$ cat src/rtl/mac4_accumulator.sv
// Multiply-accumulate controller around an external combinational 4x4 multiplier.
// Registers operand pairs onto the multiplier and sums COUNT products per result frame.
module mac4_accumulator #(
  parameter int COUNT = 16,
  parameter int ACC_W = 12
) (
  input  logic             clk,
  input  logic             rst,
  input  logic             clr,
  input  logic             in_valid,
  output logic             in_ready,
  input  logic [3:0]       a,
  input  logic [3:0]       b,
  output logic [3:0]       mul_a,
  output logic [3:0]       mul_b,
  input  logic [7:0]       mul_p,
  output logic             out_valid,
  input  logic             out_ready,
  output logic [ACC_W-1:0] out_sum,
  output logic             overflow
);

  localparam int CW = $clog2(COUNT + 1);
  localparam logic [CW-1:0] COUNT_C = CW'(COUNT);
  localparam logic [CW-1:0] LAST_C  = CW'(COUNT - 1);

  typedef enum logic {ST_ACC, ST_DONE} state_t;

  state_t           state_q, state_d;
  logic [CW-1:0]    issued_q, issued_d;
  logic [CW-1:0]    done_cnt_q, done_cnt_d;
  logic             op_valid_q, op_valid_d;
  logic [3:0]       mul_a_q, mul_a_d;
  logic [3:0]       mul_b_q, mul_b_d;
  logic [ACC_W-1:0] acc_q, acc_d;
  logic             ovf_q, ovf_d;
  logic             out_valid_q, out_valid_d;

  logic             accept;
  logic             handshake;
  logic [ACC_W:0]   sum_ext;

  assign in_ready  = !rst && !clr && (state_q == ST_ACC) && (issued_q < COUNT_C);
  assign accept    = in_valid && in_ready;
  assign handshake = out_valid_q && out_ready;

  // Extra top bit captures the carry out of the accumulator width.
  assign sum_ext = {1'b0, acc_q} + {{(ACC_W - 7){1'b0}}, mul_p};

  always_comb begin
    state_d     = state_q;
    issued_d    = issued_q;
    done_cnt_d  = done_cnt_q;
    op_valid_d  = 1'b0;
    mul_a_d     = mul_a_q;
    mul_b_d     = mul_b_q;
    acc_d       = acc_q;
    ovf_d       = ovf_q;
    out_valid_d = out_valid_q;

    if (accept) begin
      mul_a_d    = a;
      mul_b_d    = b;
      op_valid_d = 1'b1;
      issued_d   = issued_q + 1'b1;
    end

    if (op_valid_q) begin
      acc_d      = sum_ext[ACC_W-1:0];
      ovf_d      = ovf_q | sum_ext[ACC_W];
      done_cnt_d = done_cnt_q + 1'b1;
      if (done_cnt_q == LAST_C) begin
        state_d     = ST_DONE;
        out_valid_d = 1'b1;
      end
    end

    // Handshake only happens in DONE, where no accept or accumulate is possible.
    if (handshake) begin
      acc_d       = '0;
      ovf_d       = 1'b0;
      issued_d    = '0;
      done_cnt_d  = '0;
      out_valid_d = 1'b0;
      state_d     = ST_ACC;
    end
  end

  always_ff @(posedge clk) begin
    if (rst || clr) begin
      state_q     <= ST_ACC;
      issued_q    <= '0;
      done_cnt_q  <= '0;
      op_valid_q  <= 1'b0;
      mul_a_q     <= '0;
      mul_b_q     <= '0;
      acc_q       <= '0;
      ovf_q       <= 1'b0;
      out_valid_q <= 1'b0;
    end else begin
      state_q     <= state_d;
      issued_q    <= issued_d;
      done_cnt_q  <= done_cnt_d;
      op_valid_q  <= op_valid_d;
      mul_a_q     <= mul_a_d;
      mul_b_q     <= mul_b_d;
      acc_q       <= acc_d;
      ovf_q       <= ovf_d;
      out_valid_q <= out_valid_d;
    end
  end

  assign mul_a     = mul_a_q;
  assign mul_b     = mul_b_q;
  assign out_sum   = acc_q;
  assign overflow  = ovf_q;
  assign out_valid = out_valid_q;

endmodule

$ cat config.mk
export PLATFORM = ihp-sg13g2
export DESIGN_NAME = mac4_accumulator
export DESIGN_NICKNAME = d
export VERILOG_FILES = /design/src/rtl/mac4_accumulator.sv
export SDC_FILE = /design/constraint.sdc
export NUM_CORES = 1
export LEC_CHECK = 0
export BUFFER_PORTS_ARGS = -buffer_cell sg13g2_buf_2
export CAP_MARGIN = 20
export CORE_ASPECT_RATIO = 0.7
export CORE_MARGIN = 18
export CORE_UTILIZATION = 53
export DETAILED_ROUTE_END_ITERATION = 10
export GPL_ROUTABILITY_DRIVEN = 0
export GPL_TIMING_DRIVEN = 0
export PLACE_DENSITY = 0.8
export SYNTH_ARGS = -nofsm -noshare
export SYNTH_HDL_FRONTEND = slang
export SYNTH_SLANG_ARGS = --single-unit
$ cat constraint.sdc
create_clock -name clk -period 2 [get_ports clk]
set_clock_uncertainty 0.15 [all_clocks]
set_input_delay 0.1 -clock clk [delete_from_list [all_inputs] [get_ports clk]]
set_output_delay 0.1 -clock clk [all_outputs]
set_load 0.005 [all_outputs]
$ cat ihp-sg13g2_excerpts/config.mk
# Excerpt of ihp-sg13g2/config.mk
# The design's config.mk overrides what is set with ?=.
export DONT_USE_CELLS += \
sg13g2_lgcp_1 \
sg13g2_sighold \
sg13g2_slgcp_1 \
sg13g2_dfrbp_2
export IO_PLACER_V ?= Metal2
export IO_PLACER_H ?= Metal3
export CORE_MARGIN ?= 17.5
export PLACE_DENSITY ?= 0.65
export MIN_ROUTING_LAYER    ?= Metal2
export MAX_ROUTING_LAYER    ?= Metal5
$ cat ihp-sg13g2_excerpts/tech.lef
# Excerpt of ihp-sg13g2/lef/sg13g2_tech.lef
LAYER Metal1
  TYPE ROUTING ;
  DIRECTION HORIZONTAL ;
  PITCH 0.42 ;
  WIDTH 0.16 ;
END Metal1
LAYER Metal2
  TYPE ROUTING ;
  DIRECTION VERTICAL ;
  PITCH 0.48 ;
  WIDTH 0.20 ;
END Metal2
LAYER Metal3
  TYPE ROUTING ;
  DIRECTION HORIZONTAL ;
  PITCH 0.42 ;
  WIDTH 0.20 ;
END Metal3
LAYER Metal4
  TYPE ROUTING ;
  DIRECTION VERTICAL ;
  PITCH 0.48 ;
  WIDTH 0.20 ;
END Metal4
LAYER Metal5
  TYPE ROUTING ;
  DIRECTION HORIZONTAL ;
  PITCH 0.42 ;
  WIDTH 0.20 ;
END Metal5
# Excerpt of ihp-sg13g2/lef/sg13g2_stdcell.lef
SITE CoreSite
  CLASS CORE ;
  SIZE 0.48 BY 3.78 ;
END CoreSite
$ cat ihp-sg13g2_excerpts/setRC.tcl
# Excerpt of ihp-sg13g2/setRC.tcl
# kohm/um and pF/um, for estimates until the routed wires are extracted.
set_layer_rc -layer Metal2 -resistance 2.53519E-03 -capacitance 1.69121E-04
set_layer_rc -layer Metal3 -resistance 1.54329E-03 -capacitance 1.82832E-04
set_layer_rc -layer Metal4 -resistance 6.31424E-04 -capacitance 1.66454E-04
set_layer_rc -layer Metal5 -resistance 6.84051E-04 -capacitance 8.57431E-05
set_wire_rc -signal -resistance 2.07259E-03 -capacitance 1.73072E-04
set_wire_rc -clock -resistance 2.48603E-03 -capacitance 1.44812E-04
$ cat ihp-sg13g2_excerpts/cells.lib
/* An excerpt, not the whole library; the values are those that the flow read. It holds, for a
   selection of cell families, the type with the most instances after synthesis of run 1. Some cells
   of the worst setup path after layout of run 1 are included. Some of that path's arcs have their
   delay table, in full. Everything else is left out. */
/* ihp-sg13g2/lib/sg13g2_stdcell_typ_1p20V_25C.lib */
library (sg13g2_stdcell_typ_1p20V_25C) {
  delay_model : table_lookup;
  capacitive_load_unit (1,pf);
  leakage_power_unit : "1pW";
  time_unit : "1ns";
  voltage_unit : "1V";
  nom_temperature : 25;
  nom_voltage : 1.2;
  operating_conditions (sg13g2_stdcell_typ_1p20V_25C) {
    process : 1;
    temperature : 25;
    voltage : 1.2;
  }
  lu_table_template (TIMING_DELAY_7x7ds1) {
    variable_1 : input_net_transition;
    variable_2 : total_output_net_capacitance;
  }
  cell (sg13g2_a21oi_1) {
    area : 9.072;
    pin (Y) {
      direction : "output";
      function : "!((A1*A2)+B1)";
      timing () {
        related_pin : "A2";
        timing_sense : negative_unate;
        timing_type : combinational;
        cell_fall (TIMING_DELAY_7x7ds1) {
          index_1 ("0.0186, 0.0966, 0.174, 0.3294, 0.6408, 1.263, 2.5074");
          index_2 ("0.001, 0.0234, 0.039, 0.0648, 0.108, 0.18, 0.3");
          values ( \
            "0.0437264, 0.138243, 0.202253, 0.307777, 0.484323, 0.777835, 1.26719", \
            "0.0725252, 0.175583, 0.240124, 0.345771, 0.522307, 0.816419, 1.30523", \
            "0.0914559, 0.207923, 0.275062, 0.381905, 0.558629, 0.85247, 1.34211", \
            "0.117786, 0.261257, 0.336195, 0.449849, 0.629933, 0.924408, 1.41415", \
            "0.153592, 0.344823, 0.436272, 0.566693, 0.762833, 1.06775, 1.55973", \
            "0.200996, 0.46861, 0.587389, 0.752247, 0.983912, 1.32493, 1.84301", \
            "0.265774, 0.637842, 0.805929, 1.027, 1.32473, 1.73945, 2.33171" \
          );
        }
      }
    }
    pin (A1) {
      direction : "input";
      capacitance : 0.00301392;
    }
    pin (A2) {
      direction : "input";
      capacitance : 0.00304949;
    }
    pin (B1) {
      direction : "input";
      capacitance : 0.00287829;
    }
  }
  cell (sg13g2_buf_2) {
    area : 9.072;
    pin (X) {
      direction : "output";
      function : "A";
      timing () {
        related_pin : "A";
        timing_sense : positive_unate;
        timing_type : combinational;
        cell_fall (TIMING_DELAY_7x7ds1) {
          index_1 ("0.0186, 0.0966, 0.174, 0.3294, 0.6408, 1.263, 2.5074");
          index_2 ("0.001, 0.0468, 0.078, 0.1296, 0.216, 0.36, 0.6");
          values ( \
            "0.0610477, 0.122568, 0.157706, 0.215185, 0.311077, 0.470558, 0.736255", \
            "0.0973287, 0.160149, 0.195372, 0.252816, 0.348678, 0.508213, 0.773823", \
            "0.121182, 0.185907, 0.221283, 0.278717, 0.374545, 0.533945, 0.799671", \
            "0.154834, 0.224317, 0.259635, 0.317004, 0.4127, 0.572011, 0.837483", \
            "0.200369, 0.278554, 0.314848, 0.371552, 0.466412, 0.625818, 0.890958", \
            "0.25536, 0.348347, 0.386094, 0.442896, 0.537948, 0.696205, 0.961124", \
            "0.323575, 0.436744, 0.478766, 0.539276, 0.635419, 0.794093, 1.05872" \
          );
        }
      }
    }
    pin (A) {
      direction : "input";
      capacitance : 0.00261926;
    }
  }
  cell (sg13g2_dfrbpq_1) {
    area : 48.9888;
    cell_leakage_power : 510.516;
    pin (Q) {
      direction : "output";
      function : "IQ";
    }
    pin (CLK) {
      direction : "input";
      capacitance : 0.00276968;
    }
    pin (D) {
      direction : "input";
      capacitance : 0.00141962;
    }
    pin (RESET_B) {
      direction : "input";
      capacitance : 0.00508666;
    }
    ff (IQ,IQN) {
      clear : "RESET_B'";
      clocked_on : "CLK";
      next_state : "D";
    }
  }
  cell (sg13g2_nand2_1) {
    area : 7.2576;
    cell_leakage_power : 81.2456;
    pin (Y) {
      direction : "output";
      function : "!(A*B)";
    }
    pin (A) {
      direction : "input";
      capacitance : 0.00288593;
    }
    pin (B) {
      direction : "input";
      capacitance : 0.00297812;
    }
  }
  cell (sg13g2_nor2_1) {
    area : 7.2576;
    cell_leakage_power : 82.9235;
    pin (Y) {
      direction : "output";
      function : "!(A+B)";
    }
    pin (A) {
      direction : "input";
      capacitance : 0.00304068;
    }
    pin (B) {
      direction : "input";
      capacitance : 0.00291906;
    }
  }
  cell (sg13g2_nor4_2) {
    area : 21.7728;
    pin (Y) {
      direction : "output";
      function : "!(A+B+C+D)";
      timing () {
        related_pin : "B";
        timing_sense : negative_unate;
        timing_type : combinational;
        cell_fall (TIMING_DELAY_7x7ds1) {
          index_1 ("0.0186, 0.0966, 0.174, 0.3294, 0.6408, 1.263, 2.5074");
          index_2 ("0.001, 0.0468, 0.078, 0.1296, 0.216, 0.36, 0.6");
          values ( \
            "0.028477, 0.0832335, 0.11843, 0.176094, 0.272404, 0.431911, 0.697676", \
            "0.0602531, 0.130685, 0.167733, 0.226123, 0.322255, 0.481884, 0.747761", \
            "0.0791979, 0.167678, 0.210402, 0.273212, 0.371287, 0.531, 0.796715", \
            "0.105038, 0.224296, 0.277721, 0.353079, 0.462054, 0.627337, 0.894079", \
            "0.139301, 0.306882, 0.380003, 0.477887, 0.613132, 0.804053, 1.08736", \
            "0.180676, 0.422339, 0.525654, 0.660661, 0.842852, 1.08615, 1.4235", \
            "0.22512, 0.567489, 0.719899, 0.916902, 1.16986, 1.50646, 1.94619" \
          );
        }
      }
    }
    pin (A) {
      direction : "input";
      capacitance : 0.00575888;
    }
    pin (B) {
      direction : "input";
      capacitance : 0.00571716;
    }
    pin (C) {
      direction : "input";
      capacitance : 0.00567206;
    }
    pin (D) {
      direction : "input";
      capacitance : 0.00553397;
    }
  }
}
### The excerpt's cells in the synthesized netlist of run 1

Cells by type:

| cell | number | area (um^2) |
|---|---|---|
| dfrbpq_1 | 33 | 1616.6 |
| nand2_1 | 30 | 217.7 |
| nor2_1 | 30 | 217.7 |
| a21oi_1 | 14 | 127.0 |
| nor4_2 | 1 | 21.8 |
| other types (22) | 85 | 918.0 |
| all cells | 193 | 3118.8 |

### Worst setup path after layout of run 1, arc by arc

With extracted wires. A load is pins plus wire; the timer also models wire resistance, so a delay can differ from the table's value at that load.

| launch | value |
|---|---|
| path type | input to register |
| input arrival | 0.1000 ns |

Arc by arc:

| cell | arc | transitions | input wire delay (ns) | input transition (ns) | fanout | load (pF) | cell delay (ns) |
|---|---|---|---|---|---|---|---|
| dlygate4sd3_1 | A to X | fall to fall | 0.0000 | 0.0001 | 1 | 0.0041 | 0.3595 |
| buf_2 | A to X | fall to fall | 0.0000 | 0.0400 | 3 | 0.0118 | 0.0856 |
| a22oi_1 | B1 to Y | fall to rise | 0.0001 | 0.0309 | 3 | 0.0153 | 0.1466 |
| nor2_1 | B to Y | rise to fall | 0.0002 | 0.1606 | 1 | 0.0072 | 0.0792 |
| a221oi_1 | A1 to Y | fall to rise | 0.0001 | 0.0538 | 5 | 0.0305 | 0.3836 |
| nor4_2 | B to Y | rise to fall | 0.0007 | 0.4310 | 2 | 0.0103 | 0.1436 |
| o21ai_1 | A2 to Y | fall to rise | 0.0001 | 0.1011 | 4 | 0.0223 | 0.2460 |
| or3_2 | C to X | rise to rise | 0.0003 | 0.2491 | 1 | 0.0041 | 0.1588 |
| a21oi_1 | A2 to Y | rise to fall | 0.0000 | 0.0331 | 1 | 0.0030 | 0.0579 |

| at the end point | value |
|---|---|
| arrival | 1.7624 ns |
| required time | 1.9450 ns |
| path slack | 0.1826 ns |

==> metrics, run 1 <==
Crit path required time 1.94 ns; outcome finished clean; clock latency at the later pin of the worst-skew pair ~0.22 ns; Yosys top cell by area dfrbpq_1; FF+latch area 1620 um2; number of DRC markers in iteration 0 76; largest family of logic cells by synthesized area simple AND/OR/NAND/NOR gates; gr usage total 0.0712; Nets 317; global-route wire length before repair a little under 10 mm; Worst Hold Endpoint out_sum[3]; TritonCTS clock tree built; commonest non-fill, non-tap cell in the layout buf_2; Fmax 0.550 GHz; setup violators final 0; htree depth 3; Worst Path Max Fanout 5; hold path startpoint mul_p[3]; die area approximately 13000 um2; Startpoint Class input port; die height ~100 um; largest net degree at the start of global routing 9; Max-cap violations 0; Max Root-Sink Buffers 2; Area contributors post-synth dfrbpq_1 (52%), nand2_1 (7.0%), nor2_1 (7.0%), xnor2_1 (5.1%), xor2_1 (4.2%); Core ar. ~5500 um2; Root Buffer buf_4; R2R Setup Slk about 0.20 ns; worst path bufs/invs 2; drt drc 0; Hold Path Class in -> reg; initial core utilization 0.565; Hold Crit Depth 5; sequential fraction of the synthesis area 0.518; fillcell total between 200 and 250; Worst-path clk slew 0.04 ns; CP Capture Type register; fraction of layout cells with a size suffix above 1 0.189; CP Cell Sequence dlygate4sd3_1 -> buf_2 -> a22oi_1 -> nor2_1 -> a221oi_1 -> nor4_2 -> o21ai_1 -> or3_2 -> a21oi_1; Simple-Gate Fraction of Synth Area 0.239; post-synthesis compound-gate area fraction 0.102; hpwl dp 4.42 mm; Layout area overhead 32.6%; Netlist Area Pre-Place between 3000 and 4000 um2; Vias roughly 1500; grt total ovfl 0; wire per inst 19.8 um; initial antenna violation count 0; Worst R2R Path Depth 9; Routed Antenna Nets 0; Leak 109 nW; Synth Instances roughly 190; crit path DAT roughly 1.8 ns; First-pass DRT Iterations 4; Final min period ~1.8 ns; mux cell area share after synthesis 0.0175; worst-margin pin slew ~0.43 ns; total CTS buffers 9; routed wire length about 6.0 mm; crit-path max cell delay between 0.3 and 0.4 ns; most frequent cells in the layout buf_2 (44), dfrbpq_1 (33), tiehi (33); critical path depth 9; XOR/XNOR Fraction of Synth Area 0.0931; pre-CTS WS 0.268 ns; synth warn 1; Slew Limit Fails 0; Reg-to-Reg End mul_a[3]; worst vdd ir between 2 and 2.5 mV; Port Buffers 43; Crit-path slowest cell a221oi_1; #FFs+latches synth 33; hold violation total from the final report 0; fin crit share 0.909; post-synthesis area per instance 16.2 um2; top cell family by delay on the critical path compound AO/OA/AOI/OAI gates; Inserted Diodes 0; post-synth top area share 0.518; slew margin rel. 0.828; Die X-Extent roughly 130 um; Setup Buffers After CTS 0; r2r startpoint state_q; max-fanout violation count 0; setup TNS 0 ns; Yosys cell types 27; clk sinks 33; Final Worst Setup Slack 0.183 ns; row count 16; # Taps 0; number of global-route vias before repair between 1500 and 2000; multi-input logic area 1410 um2; RSZ-0062 raised after global routing false; Crit Path Class in -> reg; PD cells roughly 320 nW/um2; routed vias/inst roughly 5; IO Pins 44
## cell families (layout without fill, tap and decap cells)
kind of cell | Yosys count | in the layout
AND/OR/NAND/NOR | 90 | 90
flip-flops | 33 | 33
AO/OA/AOI/OAI | 32 | 32
XOR/XNOR | 20 | 20
buffers and inverters | 14 | 90
multiplexers | 3 | 3
other | 1 | 33
## how the worst max path moves through the flow
stage,start,endpoint,slack [ns]
after floorplan,out_sum[1],out_sum[7],0.54
after global placement,out_sum[1],out_sum[10],0.31
final,mul_p[0],out_sum[10],0.18
after CTS,mul_p[0],out_sum[10],0.18
after global routing,state_q,mul_a[3],0.05
after detailed placement,out_sum[1],out_sum[10],0.27
## power by group
part | total (mW) | internal [mW] | switching, mW
clock | 0.337 | 0.175 | 0.162
combinational | 0.0800 | 0.0379 | 0.0421
sequential | 0.903 | 0.899 | 0.00431
total | 1.32 | 1.11 | 0.208
## worst register-to-register path: cells and delay by family, from the launching register on
| family | cells | stage delay, ns |
|---|---|---|
| AOI/OAI and AO/OA | 1 | 0.07 |
| buffers and inverters | 5 | 0.87 |
| DFF | 1 | 0.22 |
| and+or+nand+nor | 3 | 0.38 |
## what timing repair did
action	CTS	global route
hold endpoints to repair	9	0
setup endpoints to repair	0	1
resized for setup	0	1
hold buffers	11	0
## cell usage after synthesis, drive strengths merged
library cell / n
tiehi: 1
a21oi: 14
dfrbpq: 33
nand2b: 2
mux2: 3
and2: 5
a21o: 3
nor3: 5
nor4: 1
nor2b: 4
nand3b: 1
a221oi: 2
buf: 6
nand2: 30
inv: 8
o21ai: 10
or3: 2
or2: 3
nand3: 4
xor2: 9
a22oi: 3
nand4: 2
nor2: 31
xnor2: 11
## layout make-up
class | instances | area share
plain buffers | 6 | 0.0105
flip-flops and latches | 33 | 0.391
tie cells | 33 | 0.0579
inverters | 8 | 0.0105
multi-input cells | 145 | 0.341
repair buffers | 60 | 0.149
clock inverters | 7 | 0.00921
clock buffers | 9 | 0.0316
## stage by stage
stage / cell area, um2 / hold slack, ns / instances / power, mW / util
after floorplan: 3350 / 0.0558 / 225 / 0.949 / -
after global placement: 3740 / 0.122 / 268 / 0.976 / 0.678
after detailed placement: 3780 / 0.124 / 274 / 0.980 / 0.686
after CTS: 4130 / 0.0402 / 301 / 1.32 / 0.749
after global routing: 4140 / 0.0613 / 301 / 1.36 / 0.750
final: 4140 / 0.0404 / 301 / 1.32 / 0.750
## flip-flops by register name, indices dropped and copies added, names as in the netlist
| register | count |
|---|---|
| issued_q | 5 |
| state_q | 1 |
| mul_a | 4 |
| op_valid_q | 1 |
| out_sum | 12 |
| overflow | 1 |
| done_cnt_q | 5 |
| mul_b | 4 |
## metal layers
layer	up-vias	GRT usage	wire length [um]
Metal4	0	0	176
Metal3	35	0.0994	2260
Metal5	-	0	0
Metal2	639	0.200	3530
Metal1	839	-	-
(Power assumes the default switching activity.)
==> inputs of run 2 (changes only) <==
--- a/config.mk
+++ b/config.mk
@@ -7,12 +7,11 @@
 export LEC_CHECK = 0
 export BUFFER_PORTS_ARGS = -buffer_cell sg13g2_buf_2
 export CAP_MARGIN = 20
-export CORE_ASPECT_RATIO = 0.7
+export CORE_ASPECT_RATIO = 0.75
 export CORE_MARGIN = 18
 export CORE_UTILIZATION = 53
 export DETAILED_ROUTE_END_ITERATION = 10
 export GPL_ROUTABILITY_DRIVEN = 0
-export GPL_TIMING_DRIVEN = 0
 export PLACE_DENSITY = 0.8
 export SYNTH_ARGS = -nofsm -noshare
 export SYNTH_HDL_FRONTEND = slang
==> run 2 against run 1 <==
Net effect:
- via count shrank 3.8%
- combinational power down 1%
- sequential cell count unchanged
- largest cell class unchanged
- hold slack better by 0.020 ns
- clock power is essentially flat
==> metrics, run 2 (same netlist as run 1, synthesis figures left out) <==
CP Capture Type register; Max Root-Sink Buffers 2; Routed Antenna Nets 0; drt drc 0; R2R Setup Slk around 0.38 ns; clock latency at the later pin of the worst-skew pair around 0.22 ns; # Taps 0; Crit Path Class in -> reg; Crit-path slowest cell dlygate4sd3_1; setup TNS 0 ns; sw frac 0.157; Hold Crit Depth 4; Root Buffer buf_4; critical path depth 9; Slew Limit Fails 0; routed vias/inst around 4.9; worst path bufs/invs 2; largest net degree at the start of global routing 9; max reg flops 12; Seq pwr share 0.685; outcome finished clean; htree depth 3; grt total ovfl 0; Layout area overhead 31.1%; number of DRC markers in iteration 0 65; crit path DAT around 1.7 ns; IO Pins 44; fillcell total roughly 280; most frequent cells in the layout buf_2 (43), dfrbpq_1 (33), tiehi (33); fraction of layout cells with a size suffix above 1 0.189; setup violators final 0; slew margin rel. 0.850; wire per inst around 19 um; Fmax just under 0.6 GHz; Startpoint Class input port; hpwl dp around 4.2 mm; Core ar. about 5700 um2; clk sinks 33; Final min period 1.71 ns; Vias 1455; Worst-path clk slew approximately 0.04 ns; die height 102 um; commonest non-fill, non-tap cell in the layout buf_2; Hold Path Class in -> reg; Core Util, Final 0.720; initial core utilization 0.550; WL Metal4 around 130 um; Clock Power Share 0.256; Max-cap violations 0; gr usage total 0.0659; Port Buffers 43; row count 17; Net Switching a little over 0.2 mW; worst-margin pin slew between 0.3 and 0.4 ns; max-fanout violation count 0; fin crit share 0.856; worst vdd ir roughly 3.9 mV; Metal3 Wirelength around 2.3 mm; Comb pwr share 0.060; CP Cell Sequence dlygate4sd3_1 -> buf_2 -> a22oi_1 -> nor2_1 -> a221oi_1 -> nor4_2 -> o21ai_1 -> nor3_2 -> mux2_1; Power Internal ~1.1 mW; global-route wire length before repair around 9.4 mm; total CTS buffers 9; Crit path required time slightly below 2 ns; routed wire length approximately 5.7 mm; hold violation total from the final report 0; post-CTS sizing 0; uppermost layer routed Metal4; initial antenna violation count 0; PD cells approximately 320 nW/um2; Die X-Extent 125 um; number of global-route vias before repair approximately 1500; RSZ-0062 raised after global routing false; WL Metal2 3.31 mm; Leak 117 nW; Nets ~310; Worst R2R Path Depth 7; top cell family by delay on the critical path compound AO/OA/AOI/OAI gates; First-pass DRT Iterations 4; TritonCTS clock tree built; Inserted Diodes 0; Worst Path Max Fanout 5; die area about 13000 um2; crit-path max cell delay around 0.36 ns
[run 2: worst min-delay path, cell delays in order]
cell and delay, ns:
buf_2 0.07, o21ai_1 0.05, nand3_1 0.05, mux2_1 0.09
[run 2: layer usage]
layer / vias to the layer above / track usage
Metal4: 0 / 0.00405
Metal1: 828 / -
Metal3: 20 / 0.0946
Metal2: 607 / 0.176
Metal5: - / 0
[run 2: worst paths after layout]
check               from     endpoint
max             mul_p[0]  out_sum[11]
min             mul_p[7]   out_sum[7]
max reg2reg   out_sum[1]  out_sum[11]
min reg2reg  issued_q[4]  issued_q[4]
[run 2: area by class of cell]
type                    count  area, um2  share of cell area
multi-input cells         145       1410               0.344
tie cells                  33        240              0.0586
clock buffers               9        131              0.0320
inverters                   8       43.5              0.0107
repair buffers             61        611               0.150
clock inverters             7       38.1             0.00932
flip-flops and latches     33       1620               0.395
[run 2: per-stage QoR]
stage	setup WS (ns)	instance area, um2	instances	total power [mW]	hold WS (ns)
3_5_place_dp	0.383	3760	270	0.978	0.124
5_1_grt	0.115	4090	296	1.37	0.0704
2_1_floorplan	0.538	3350	225	0.949	0.0558
3_3_place_gp	0.425	3760	270	0.976	0.121
6_report	0.288	4090	296	1.32	0.0607
4_1_cts	0.289	4090	296	1.32	0.0517
[run 2: timing repair]
item	4_1_cts	5_1_grt
endpoints found under the hold margin	10	0
setup buffers	0	0
hold buffers	10	0
[run 2: power groups by stage]
stage          clock network [mW]  logic, mW  registers [mW]
2_1_floorplan                   0     0.0363           0.912
3_3_place_gp                    0     0.0637           0.912
3_5_place_dp                    0     0.0650           0.913
4_1_cts                     0.345     0.0770           0.902
5_1_grt                     0.376     0.0878           0.901
6_report                    0.337     0.0790           0.902
